==> config.mk <==
export PLATFORM = ihp-sg13g2
export DESIGN_NAME = relogio_ajustavel
export DESIGN_NICKNAME = d
export VERILOG_FILES = /design/src/rtl/relogio_pkg.sv /design/src/rtl/bin_to_bcd.sv /design/src/rtl/relogio_ajustavel_btn.sv /design/src/rtl/relogio_ajustavel.sv
export SDC_FILE = /design/constraint.sdc
export NUM_CORES = 1
export LEC_CHECK = 0
export BUFFER_PORTS_ARGS = -buffer_cell sg13g2_buf_2
export CORE_MARGIN = 24
export CORE_UTILIZATION = 41
export DETAILED_ROUTE_END_ITERATION = 10
export SYNTH_ARGS = -nofsm -noshare
export SYNTH_HDL_FRONTEND = slang
export SYNTH_HIERARCHICAL = 1
export SYNTH_SLANG_ARGS = --single-unit
==> constraint.sdc <==
create_clock -name clk_100MHz -period 1.9 [get_ports clk_100MHz]
set_input_delay 0.095 -clock clk_100MHz [delete_from_list [all_inputs] [get_ports clk_100MHz]]
set_output_delay 0.095 -clock clk_100MHz [all_outputs]
set_load 0.02 [all_outputs]
==> src/rtl/relogio_pkg.sv <==
`default_nettype none
// +----------------------------------------------------------------------+
// | relogio_pkg : shared types and limits for the adjustable HH:MM:SS clock |
// | Rev 1.0                                                              |
// +----------------------------------------------------------------------+
package relogio_pkg;

    typedef enum logic [1:0] {
        RUN   = 2'd0,
        SET_H = 2'd1,
        SET_M = 2'd2,
        SET_S = 2'd3
    } modo_t;

    typedef struct packed {
        logic       en;
        logic [3:0] val;
        logic       dp_n;
    } digit_t;

    localparam logic [5:0] SEG_MAX  = 6'd59;
    localparam logic [5:0] MIN_MAX  = 6'd59;
    localparam logic [4:0] HORA_MAX = 5'd23;
    localparam digit_t     DIG_OFF  = 6'b0;

    function automatic digit_t mk_digit(input logic en_i, input logic [3:0] val_i, input logic dp_n_i);
        digit_t d;
        d.en   = en_i;
        d.val  = val_i;
        d.dp_n = dp_n_i;
        return d;
    endfunction

endpackage
`default_nettype wire

==> src/rtl/bin_to_bcd.sv <==
`default_nettype none
// +----------------------------------------------------------------------+
// | bin_to_bcd : splits a 0..99 binary value into tens and units digits  |
// | Rev 1.0                                                              |
// +----------------------------------------------------------------------+
module bin_to_bcd (
    input  logic [6:0] bin_i,
    output logic [3:0] tens_o,
    output logic [3:0] units_o
);

    assign tens_o  = 4'(bin_i / 7'd10);
    assign units_o = 4'(bin_i % 7'd10);

endmodule
`default_nettype wire

==> src/rtl/relogio_ajustavel_btn.sv <==
`default_nettype none
// +----------------------------------------------------------------------+
// | relogio_btn : 2-FF sync, optional debounce (RELOGIO_DEBOUNCE_EN),    |
// |               rising-edge one-cycle pulse. Rev 1.0                   |
// +----------------------------------------------------------------------+
module relogio_btn #(
    parameter int DEB_CYCLES = 1_000_000
) (
    input  logic clk_100MHz,
    input  logic rstn,
    input  logic btn_i,
    output logic pulse_o
);

    logic sync1_q;
    logic sync2_q;
    logic prev_q;
    logic w_level;

    always_ff @(posedge clk_100MHz or negedge rstn) begin
        if (!rstn) begin
            sync1_q <= 1'b0;
            sync2_q <= 1'b0;
            prev_q  <= 1'b0;
        end else begin
            sync1_q <= btn_i;
            sync2_q <= sync1_q;
            prev_q  <= w_level;
        end
    end

`ifdef RELOGIO_DEBOUNCE_EN
    localparam int            CW       = (DEB_CYCLES > 1) ? $clog2(DEB_CYCLES) : 1;
    localparam logic [CW-1:0] CNT_LAST = CW'(DEB_CYCLES - 1);

    logic [CW-1:0] cnt_q;
    logic          stable_q;

    // A new level is accepted only after DEB_CYCLES consecutive differing samples.
    always_ff @(posedge clk_100MHz or negedge rstn) begin
        if (!rstn) begin
            cnt_q    <= '0;
            stable_q <= 1'b0;
        end else if (sync2_q == stable_q) begin
            cnt_q <= '0;
        end else if (cnt_q == CNT_LAST) begin
            cnt_q    <= '0;
            stable_q <= sync2_q;
        end else begin
            cnt_q <= cnt_q + 1'b1;
        end
    end

    assign w_level = stable_q;
`else
    // A non-positive DEB_CYCLES disables the button entirely.
    localparam bit DEB_ACTIVE = (DEB_CYCLES > 0);

    assign w_level = sync2_q & DEB_ACTIVE;
`endif

    assign pulse_o = w_level & ~prev_q;

endmodule
`default_nettype wire

==> src/rtl/relogio_ajustavel.sv <==
`default_nettype none
// +----------------------------------------------------------------------+
// | relogio_ajustavel : settable HH:MM:SS clock driving eight digit words |
// |   optional debounce via RELOGIO_DEBOUNCE_EN. Rev 1.0                 |
// +----------------------------------------------------------------------+
module relogio_ajustavel
    import relogio_pkg::*;
#(
    parameter int CLK_FREQ_HZ = 100_000_000,
    parameter int H24         = 1,
    parameter int DEB_CYCLES  = 1_000_000
) (
    input  logic       clk_100MHz,
    input  logic       rstn,
    input  logic       btn_mode,
    input  logic       btn_inc,
    output logic [5:0] d1,
    output logic [5:0] d2,
    output logic [5:0] d3,
    output logic [5:0] d4,
    output logic [5:0] d5,
    output logic [5:0] d6,
    output logic [5:0] d7,
    output logic [5:0] d8,
    output logic       tick_1hz,
    output logic [1:0] modo
);

    localparam int            PW       = $clog2(CLK_FREQ_HZ);
    localparam logic [PW-1:0] PRE_LAST = PW'(CLK_FREQ_HZ - 1);
    localparam logic [PW-1:0] PRE_HALF = PW'(CLK_FREQ_HZ / 2);
    localparam logic [PW-1:0] BLK_LAST = PW'(CLK_FREQ_HZ / 4 - 1);
    localparam bit            IS_24H   = (H24 != 0);

    logic          mode_p, inc_p, w_tick, tick_q;
    modo_t         state_q;
    logic [PW-1:0] presc_q, presc_d, blk_q, blk_d;
    logic          blink_q, blink_d;
    logic [5:0]    sec_q, sec_d, min_q, min_d;
    logic [4:0]    hora_q, hora_d, w_hora_disp;
    logic          w_pm, w_sep_n, w_en_s, w_en_m, w_en_h;
    logic [3:0]    seg_t, seg_u, min_t, min_u, hora_t, hora_u;

    relogio_btn #(.DEB_CYCLES(DEB_CYCLES)) u_btn_mode (
        .clk_100MHz(clk_100MHz), .rstn(rstn), .btn_i(btn_mode), .pulse_o(mode_p)
    );
    relogio_btn #(.DEB_CYCLES(DEB_CYCLES)) u_btn_inc (
        .clk_100MHz(clk_100MHz), .rstn(rstn), .btn_i(btn_inc), .pulse_o(inc_p)
    );

    always_ff @(posedge clk_100MHz or negedge rstn) begin
        if (!rstn) begin
            state_q <= RUN;
        end else if (mode_p) begin
            case (state_q)
                RUN:     state_q <= SET_H;
                SET_H:   state_q <= SET_M;
                SET_M:   state_q <= SET_S;
                default: state_q <= RUN;
            endcase
        end
    end

    always_comb begin
        presc_d = '0;
        w_tick  = 1'b0;
        if (state_q == RUN) begin
            if (presc_q == PRE_LAST) w_tick = 1'b1;
            else                     presc_d = presc_q + 1'b1;
        end

        blk_d   = blk_q + 1'b1;
        blink_d = blink_q;
        if (mode_p) begin
            blk_d   = '0;
            blink_d = 1'b0;
        end else if (blk_q == BLK_LAST) begin
            blk_d   = '0;
            blink_d = ~blink_q;
        end

        sec_d  = sec_q;
        min_d  = min_q;
        hora_d = hora_q;
        // A tick can only occur in RUN, where increments are ignored anyway.
        if (w_tick) begin
            if (sec_q == SEG_MAX) begin
                sec_d = '0;
                if (min_q == MIN_MAX) begin
                    min_d  = '0;
                    hora_d = (hora_q == HORA_MAX) ? 5'd0 : hora_q + 1'b1;
                end else begin
                    min_d = min_q + 1'b1;
                end
            end else begin
                sec_d = sec_q + 1'b1;
            end
        end else if (inc_p && !mode_p) begin
            case (state_q)
                SET_H:   hora_d = (hora_q == HORA_MAX) ? 5'd0 : hora_q + 1'b1;
                SET_M:   min_d  = (min_q == MIN_MAX) ? 6'd0 : min_q + 1'b1;
                SET_S:   sec_d  = '0;
                default: ;
            endcase
        end
    end

    always_ff @(posedge clk_100MHz or negedge rstn) begin
        if (!rstn) begin
            presc_q <= '0;
            blk_q   <= '0;
            blink_q <= 1'b0;
            sec_q   <= '0;
            min_q   <= '0;
            hora_q  <= '0;
            tick_q  <= 1'b0;
        end else begin
            presc_q <= presc_d;
            blk_q   <= blk_d;
            blink_q <= blink_d;
            sec_q   <= sec_d;
            min_q   <= min_d;
            hora_q  <= hora_d;
            tick_q  <= w_tick;
        end
    end

    always_comb begin
        w_pm = !IS_24H && (hora_q >= 5'd12);
        if (IS_24H)               w_hora_disp = hora_q;
        else if (hora_q == 5'd0)  w_hora_disp = 5'd12;
        else if (hora_q > 5'd12)  w_hora_disp = hora_q - 5'd12;
        else                      w_hora_disp = hora_q;
    end

    bin_to_bcd u_bcd_seg  (.bin_i({1'b0, sec_q}),        .tens_o(seg_t),  .units_o(seg_u));
    bin_to_bcd u_bcd_min  (.bin_i({1'b0, min_q}),        .tens_o(min_t),  .units_o(min_u));
    bin_to_bcd u_bcd_hora (.bin_i({2'b0, w_hora_disp}),  .tens_o(hora_t), .units_o(hora_u));

    assign w_sep_n = (state_q == RUN) ? (presc_q >= PRE_HALF) : 1'b0;
    assign w_en_s  = !((state_q == SET_S) && blink_q);
    assign w_en_m  = !((state_q == SET_M) && blink_q);
    assign w_en_h  = !((state_q == SET_H) && blink_q);

    always_ff @(posedge clk_100MHz or negedge rstn) begin
        if (!rstn) begin
            d1       <= mk_digit(1'b1, 4'd0, 1'b1);
            d2       <= mk_digit(1'b1, 4'd0, 1'b1);
            d3       <= mk_digit(1'b1, 4'd0, 1'b1);
            d4       <= mk_digit(1'b1, 4'd0, 1'b1);
            d5       <= mk_digit(1'b1, IS_24H ? 4'd0 : 4'd2, 1'b1);
            d6       <= mk_digit(1'b1, IS_24H ? 4'd0 : 4'd1, 1'b1);
            d7       <= DIG_OFF;
            d8       <= DIG_OFF;
            tick_1hz <= 1'b0;
            modo     <= RUN;
        end else begin
            d1       <= mk_digit(w_en_s, seg_u, 1'b1);
            d2       <= mk_digit(w_en_s, seg_t, 1'b1);
            d3       <= mk_digit(w_en_m, min_u, w_sep_n);
            d4       <= mk_digit(w_en_m, min_t, 1'b1);
            d5       <= mk_digit(w_en_h, hora_u, w_sep_n);
            d6       <= mk_digit(w_en_h, hora_t, ~w_pm);
            d7       <= DIG_OFF;
            d8       <= DIG_OFF;
            tick_1hz <= tick_q;
            modo     <= state_q;
        end
    end

endmodule
`default_nettype wire
* Yosys cells after proc, flatten, opt, wreduce, memory -nomap -nowiden
Index checks and enable logic that the tools add are counted.
** Word-level totals
- Bits in registers :: 116
- Bits of input ports :: 4
- Logic and storage cells :: 91
** Operators by class
- $add $sub $neg :: 5
- Divide/modulo/power cells :: 6
- Order comparisons :: 1
- Eq/ne operators :: 10
- Muxes and demuxes :: 25
- Bitwise logic cells :: 5
- Reduce and logical (&&, ||, !) cells :: 17
** Operators with widths (number)
- $mux 27 :: 4
- $add 27x1->27 const B :: 2
- $mux 6 :: 9
- $mux 5 :: 6
- $eq 27x25->1 const B :: 1
- $eq 27x27->1 const B :: 1
- $ge 27x26->1 const B :: 1
- $div 6x4->7 const B :: 2
- $mod 6x4->7 const B :: 2
- $add 6x1->6 const B :: 2
- $eq 6x6->1 const B :: 2
- $reduce_bool 2->1 :: 5
- $div 5x4->7 const B :: 1
- $mod 5x4->7 const B :: 1
- $pmux 2 s3 :: 1
- $add 5x1->5 const B :: 1
- $eq 5x5->1 const B :: 1
- $mux 1 :: 5
- $eq 2x2->1 const B :: 2
- $logic_and 1x1->1 :: 4
- $logic_not 1->1 :: 4
- $ne 2x1->1 const B :: 2
- $reduce_and 4->1 :: 1
- $not 1->1 :: 3
- other kinds (5) :: 6

* Longest topological paths before layout
Gate-level depths: netlist of run 1.
- Depth after elaboration :: 6
- Gate-level depth with buffers :: 8
- Depth with buffers taken out :: 6

* By module
Netlist of run 1, hierarchy kept.
** Modules (own cells, without submodules)
- relogio_ajustavel :: times used 1, cells each 446, area each 8502.3 um^2
- bin_to_bcd :: times used 3, cells each 90, area each 925.2 um^2
- relogio_btn :: times used 2, cells each 4, area each 159.7 um^2

* Least setup slack after synthesis of run 1
Ideal clock, no wire load.
- Path kind :: reg2reg
- From :: reg presc_q[1]
- To :: reg hora_q[3]
- Library setup time :: 122 ps
- Arrival :: 1419 ps
- Slack :: 359 ps
- Stages on the path, launching flop included :: 8
- Path buffers :: 1
- Clock period less this slack :: 1541 ps
- Cells stage by stage :: dfrbpq_1 and4_1 buf_4 and4_1 nand4_1 o21ai_1 and4_1 mux2_1
** On the way
- Word-level cells in the longest chain between the ends :: 5
- Elaborated cells between the ends (all ways) :: 9
- Those cells by class :: 3 x eq/ne; 3 x mux; 3 x reduce/logical
** Ends and longest elaborated chain
- start: declaration :: RTL line relogio_ajustavel.sv:37 : logic [PW-1:0] presc_q, presc_d, blk_q, blk_d;
- start signal: assignment :: RTL line relogio_ajustavel.sv:118 : presc_q <= presc_d;
- $eq 27x27->1 * :: RTL line relogio_ajustavel.sv:68 : if (presc_q == PRE_LAST) w_tick = 1'b1;
- $mux 1 * :: RTL line relogio_ajustavel.sv:68
- $mux 1 * :: RTL line relogio_ajustavel.sv:67 : if (state_q == RUN) begin
- $ne 2x1->1 (no line) / $reduce_bool 2->1 (equally long branches)
- $reduce_and 4->1 (no line)
- end signal: assignment :: RTL line relogio_ajustavel.sv:123 : hora_q <= hora_d;
- end: declaration :: RTL line relogio_ajustavel.sv:40 : logic [4:0] hora_q, hora_d, w_hora_disp;
Every way passes the cells marked *; elsewhere a longest branch is shown, timed or not.
A chain may end at the register's enable or synchronous reset.

* Final worst setup path of run 1
- From :: reg presc_q[0]
- To :: reg hora_q[4]
Same word-level chain as after synthesis.

==> flow_summary.toml, run 1 <==
[timing]
tightest_slew_ns = 0.336
finalClockSkew_ns = 0.00509
fin_ws_ns = 0.332
finalSetupViolations = 0
drv_fanout = 1
hold_viol_final = 0
max_slew_margin = 0.866
finalSetupTns_ns = 0
post-route-period-util = 0.825
maxSlewViolCount = 0
fmax_mhz = 638
min_period_ns = 1.57
rsz0062_at_grt = "no"

[setup_path]
cp_num_buf_inv = 0
crit_arrival_ns = 1.75
required_ns = 2.08
startpoint_type = "flip-flop"
rrSetupSlack_ns = 0.33
crit_path_cell_trace = "and4_1, and4_1, nand4_1, o21ai_1, and4_1, mux2_1"
cp-end-kind = "flip-flop"
r2r-start = "presc_q[0]$_DFF_PN0_"
max_stage_delay_ns = 0.25
rr_endpoint = "hora_q[4]$_DFFE_PN0P_"
crit_type = "reg2reg"
cpMostUsedCell = "and4_1"
critPathSlowestCell = "and4_1"
reg2reg_depth = 6
cp_top_family = "simple AND/OR/NAND/NOR gates"
worstPathMaxFanout = 6

[route]
drc = 0
dr_wl_metal3_um = 7640
post_drt_wl_per_cell_um = 23.6
drt-initial-drc-count = 325
drt_pass1_iterations = 4
wl_metal2_um = 10800
wl_metal4_um = 401
ant_nets = 0
via_per_inst = 6.30
drt_wl_total_um = 18800
vias = 5032

[die]
taps = 0
initial_utilization = 0.425
die_h_um = 216
dieArea_mm2 = 0.0467
core_mm2 = 0.0273
boundaryPins = 55
rows = 43
die_width_um = 216

[synthesis]
synthCells = 724
yosys_warnings = 8
synth_top_cell_by_area = "dfrbpq_1"
synth_top_area_share = 0.473
synth_area_mm2 = 0.0116
ys.flop_type = "dfrbpq_1"
synth_area_leaders = "dfrbpq_1 (47%), o21ai_1 (4.9%), xor2_1 (4.8%), nor2_1 (4.6%), xnor2_1 (4.3%)"
syn_area_per_cell_um2 = 16.0
yosysUniqueCellTypes = 37
seq_area_frac_synth = 0.473
ys_seq_elements = 112

[clock_network]
cts_setup_buffers = 0
root_buffer = "buf_8"
ctsHtreeMaxLevel = 4
clk_pin_slew_ns = 0.03
cts_resized = 0
cts_buffers = 17
clk_latency_ns = 0.30
cts_tree = "built"
clockBufferDepth = 2
cts.sinks = 112

[power]
p_leak_nw = 989
p_per_area_mw_per_mm2 = 520
peakVddDrop_mv = 4.04

[final_layout]
final_nets = 805
multi_input_area_mm2 = 0.00523
mostFrequentLayoutCells = "dfrbpq_1 (112), nor2_1 (73), o21ai_1 (62)"
diodes = 0
final_cell_count_no_fill = 799
syn2layout_area_growth_pct = 8.40
fillers = 1590
mostFrequentLayoutCell = "dfrbpq_1"
drive_gt1_frac = 0.0914
register_area_mm2 = 0.00549

[placed_design]
gp_congestion = 0.491
dp.cells = 780
dp_slack_ns = 0.334
io_buffers = 38
dpl.hpwl_um = 14400

[global_routing]
grt_max_degree = 18
grt_pass1_wl_um = 31000
overflow = 0
grt_pass1_vias = 4964
antenna_found_initial = 0
grt_usage = 0.0545

[status]
outcome = "finished with violations"
violations = "fanout limit"

[hold_path]
min_path_type = "in2async"

[flow_run]
max-cap-violations = 0
[kinds of logic after synthesis]
kind of cell / after synthesis / share of synthesized area
buffers and inverters: 86 / 0.0748
and+or+nand+nor: 337 / 0.260
DFF: 112 / 0.473
other: 2 / 0.00125
muxes: 4 / 0.00626
AOI/OAI and AO/OA: 111 / 0.0941
xor gates and xnor gates: 72 / 0.0901
[timing repair]
| item | CTS | global route |
|---|---|---|
| hold buffers | 2 | 0 |
| hold endpoints to repair | 2 | 0 |
| setup endpoints to repair | 0 | 0 |
[registers in the layout (all words and copies together) (netlist names), 2 cells and up]
| name | cells |
|---|---|
| d2 | 4 |
| d3 | 4 |
| sec_q | 6 |
| d6 | 5 |
| blk_q | 27 |
| d1 | 5 |
| min_q | 6 |
| d5 | 5 |
| d4 | 5 |
| hora_q | 5 |
| state_q | 2 |
| modo | 2 |
| presc_q | 27 |
[per-stage QoR]
step / utilization / hold slack (ns) / cell area, um^2 / power, mW
after global routing: 0.460 / 0.179 / 12600 / 6.80
after global placement: 0.432 / 0.185 / 11800 / 4.63
final: 0.460 / 0.167 / 12600 / 6.54
after detailed placement: 0.432 / 0.187 / 11800 / 4.65
after CTS: 0.460 / 0.173 / 12600 / 6.58
after floorplan: - / 0.127 / 11700 / 4.42
[cell type report]
class | count | area share
flip-flops and latches | 112 | 0.436
multi-input cells | 524 | 0.416
repair buffers | 97 | 0.0634
clock buffers | 17 | 0.0596
inverters | 28 | 0.0126
tie cells | 21 | 0.0121
[where the power goes]
| part | internal (mW) | switching, mW |
|---|---|---|
| Clock | 1.26 | 0.647 |
| Combinational | 0.392 | 0.587 |
| Sequential | 3.53 | 0.121 |
[worst max-delay path by stage]
stage / startpoint / end / slack (ns) / depth (start not counted)
floorplan: presc_q[1]$_DFF_PN0_ / hora_q[3]$_DFFE_PN0P_ / 0.36 / 7
global placement: presc_q[1]$_DFF_PN0_ / hora_q[3]$_DFFE_PN0P_ / 0.40 / 6
detailed placement: presc_q[1]$_DFF_PN0_ / hora_q[4]$_DFFE_PN0P_ / 0.33 / 6
CTS: presc_q[1]$_DFF_PN0_ / hora_q[4]$_DFFE_PN0P_ / 0.34 / 6
global route: presc_q[1]$_DFF_PN0_ / hora_q[3]$_DFFE_PN0P_ / 0.21 / 6
finish: presc_q[0]$_DFF_PN0_ / hora_q[4]$_DFFE_PN0P_ / 0.33 / 6
[metal layers]
| layer | up-vias | part of all wire | track usage |
|---|---|---|---|
| Metal1 | 2638 | - | - |
| Metal2 | 2287 | 0.57 | 0.144 |
| Metal3 | 107 | 0.41 | 0.0807 |
| Metal4 | 0 | 0.021 | 0 |
| Metal5 | - | 0 | 0 |
[synth_stat cells (all sizes together), types with 16 or more instances]
library cell / number
and2: 16
o21ai: 62
nand4: 18
buf: 58
nand3: 36
xnor2: 34
inv: 28
a21oi: 24
nor3: 16
nand2b: 45
nand2: 60
nor2b: 31
nor2: 76
xor2: 38
dfrbpq: 112
Power figures use the tool's default switching activity.
==> inputs of run 2 (changes only) <==
ABC_AREA = 1   (was not set)
clock period = 1.5 ns   (was 1.9 ns; I/O delays follow)
==> run 2 against run 1 <==
Compared with the run above:
- the flow finishes with violations (fanout limit, setup timing)
- sequential share of layout area grew 0.51 points
- power grew 26%
- sequential power rose by 26%
- cell count increased by 4.4%
- flip-flop and latch count is the same
- register-to-register slack worse by 0.43 ns
- via count fell by 9.7%
- combinational power rose by 8%
- clock skew up 0.0089 ns
- clock power grew 34%
- utilization is 6.7 points higher
- non-clock buffer count up 58
- critical endpoint is now presc_q[23]$_DFF_PN0_
- largest cell class unchanged
- largest power group unchanged
==> flow_summary.toml, run 2 <==
[die]
taps = 0
rows = 40
die_h_um = 204
die_width_um = 204
boundaryPins = 55
initial_utilization = 0.425
dieArea_mm2 = 0.0418
core_mm2 = 0.0236

[power]
peakVddDrop_mv = 10.6
pwr-share-comb = 0.129
p_int_mw = 6.58
p_per_area_mw_per_mm2 = 661
switchingPower_mw = 1.64
total_power_mw = 8.22
clockPowerShare = 0.310
swShare = 0.199
power_frac_seq = 0.561
p_leak_nw = 765

[clock_network]
clk_pin_slew_ns = 0.03
cts.sinks = 112
clockBufferDepth = 2
cts_buffers = 17
ctsHtreeMaxLevel = 4
clk_latency_ns = 0.31
root_buffer = "buf_8"
cts_tree = "built"

[global_routing]
grt_max_degree = 17
grt_usage = 0.0550
grt_pass1_wl_um = 27400
overflow = 0
antenna_found_initial = 0
grt_pass1_vias = 4638

[synthesis]
ys_seq_elements = 112
ys.flop_type = "dfrbpq_1"
synthCells = 647
ys_top_cells_by_count = "dfrbpq_1 (112), nor2_1 (80), inv_1 (76), nand2_1 (73), nand2_2 (48)"
synth_top_cell_by_area = "dfrbpq_1"
synth_most_common_cell = "dfrbpq_1"
seq_area_frac_synth = 0.547
yosysUniqueCellTypes = 30
yosys_warnings = 8
syn_area_per_cell_um2 = 15.5
synth_area_mm2 = 0.0100
synth_top_area_share = 0.547
synth_area_leaders = "dfrbpq_1 (55%), nor2_1 (5.8%), nand2_1 (5.3%), nand2_2 (5.2%), inv_1 (4.1%)"

[hold_path]
min_path_type = "in2async"

[timing]
drv_fanout = 1
fin_ws_ns = -0.0989
finalClockSkew_ns = 0.0139
maxSlewViolCount = 0
finalSetupTns_ns = -0.794
finalSetupViolations = 14
fin_hold_ws_ns = 0.0275
fmax_mhz = 625
hold_viol_final = 0
min_period_ns = 1.60
tightest_slew_ns = 0.248
rsz0062_at_grt = "yes"
max_slew_margin = 0.901
post-route-period-util = 1.07

[final_layout]
diodes = 0
mostFrequentLayoutCells = "dfrbpq_1 (108), buf_1 (106), nor2_1 (75)"
mostFrequentLayoutCell = "dfrbpq_1"
final_area_mm2 = 0.0124
register_area_mm2 = 0.00549
syn2layout_area_growth_pct = 24.1
post-route-util = 0.528
fillers = 1340
reg_top3 = "blk_q: 27 flops, presc_q: 27 flops"
final_cell_count_no_fill = 834
drive_gt1_frac = 0.234
final_nets = 827
multi_input_area_mm2 = 0.00398

[route]
drt_pass1_iterations = 4
post_drt_wl_per_cell_um = 20.2
drt-initial-drc-count = 181
vias = 4544
via_per_inst = 5.45
drc = 0
ant_nets = 0
drt_wl_total_um = 16800

[setup_path]
cpMostUsedCell = "nor3_2"
max_stage_delay_ns = 0.21
worstPathMaxFanout = 5
worstSetupStartpoint = "presc_q[2]$_DFF_PN0_"
r2r-start = "presc_q[2]$_DFF_PN0_"
required_ns = 1.68
cp-end-kind = "flip-flop"
crit_type = "reg2reg"
critPathSlowestCell = "dfrbpq_2"
reg2reg_depth = 13
crit_path_cell_trace = "inv_8, nor3_2, nand4_1, buf_2, nor3_2, nand4_1, nor3_2, nand3_1, buf_4, buf_8, nor3_2, nand2b_1, a21oi_1"
rrSetupSlack_ns = -0.1
worstSetupEndpoint = "presc_q[23]$_DFF_PN0_"
crit_arrival_ns = 1.78
rr_endpoint = "presc_q[23]$_DFF_PN0_"
startpoint_type = "flip-flop"

[placed_design]
dpl.hpwl_um = 13000
postPlaceCellArea_mm2 = 0.0112
dp.cells = 784
gp_congestion = 0.519
dp_slack_ns = -0.137
io_buffers = 38

[status]
violations = "fanout limit, setup timing"
outcome = "finished with violations"

[flow_run]
max-cap-violations = 0
[run 2: cell types whose count changed in the layout (fill, tap and decap cells not counted), sizes merged, moves of 11 or more]
cell	before	now
nor2b	31	13
o21ai	62	27
a22oi	12	1
xnor2	34	7
nor3	16	52
nor2	76	88
inv	28	88
nand2	60	121
buf	112	183
xor2	38	2
nand2b	45	10
[run 2: timing repair]
action	4_1_cts	5_1_grt
hold buffers	2	0
resized for setup	11	38
endpoints found under the hold margin	2	0
setup endpoints to repair	26	39
gates cloned	0	0
setup buffers	9	10
pin swaps	4	11
[run 2: how the worst min path moves through the flow]
stage | from | endpoint | slack (ns)
2_1_floorplan | btn_inc | u_btn_inc/sync1_q$_DFF_PN0_ | 0.11
3_3_place_gp | btn_mode | u_btn_mode/sync1_q$_DFF_PN0_ | 0.17
3_5_place_dp | btn_inc | u_btn_inc/sync1_q$_DFF_PN0_ | 0.17
4_1_cts | rstn | u_btn_inc/sync1_q$_DFF_PN0_ | 0.02
5_1_grt | rstn | u_btn_inc/sync1_q$_DFF_PN0_ | 0.03
6_report | rstn | u_btn_inc/sync1_q$_DFF_PN0_ | 0.03
[run 2: cells by family after synthesis]
group,after synthesis,synth area share
buf+inv,114,0.0709
compound gates,54,0.0508
other cells,2,0.00145
simple gates,356,0.317
xor+xnor,9,0.0130
flops,112,0.547
[run 2: layer usage]
layer	GRT usage	wire [um]
Metal5	0	0
Metal4	0.000316	315
Metal3	0.0869	7110
Metal2	0.138	9410
[run 2: power by group through the flow]
stage / clock (mW) / combinational [mW] / sequential (mW)
final: 2.55 / 1.06 / 4.61
after global routing: 2.71 / 1.18 / 4.64
after CTS: 2.60 / 1.05 / 4.62
after detailed placement: 0 / 1.03 / 4.65
after global placement: 0 / 1.00 / 4.64
after floorplan: 0 / 0.550 / 4.74
[run 2: final cells by class]
type                       instances  area share
sequential                       112       0.442
multi-input combinational        419       0.320
timing repair buffer             155       0.111
clock buffer                      30      0.0678
inverter                          88      0.0427
tie                               30      0.0175
[run 2: worst max-delay path: cells and delay by family, from the launching register on]
kind	cells	cell delay (ns)
AND/OR/NAND/NOR	8	0.87
buffers and inverters	4	0.32
flip-flops	1	0.21
AO/OA/AOI/OAI	1	0.08
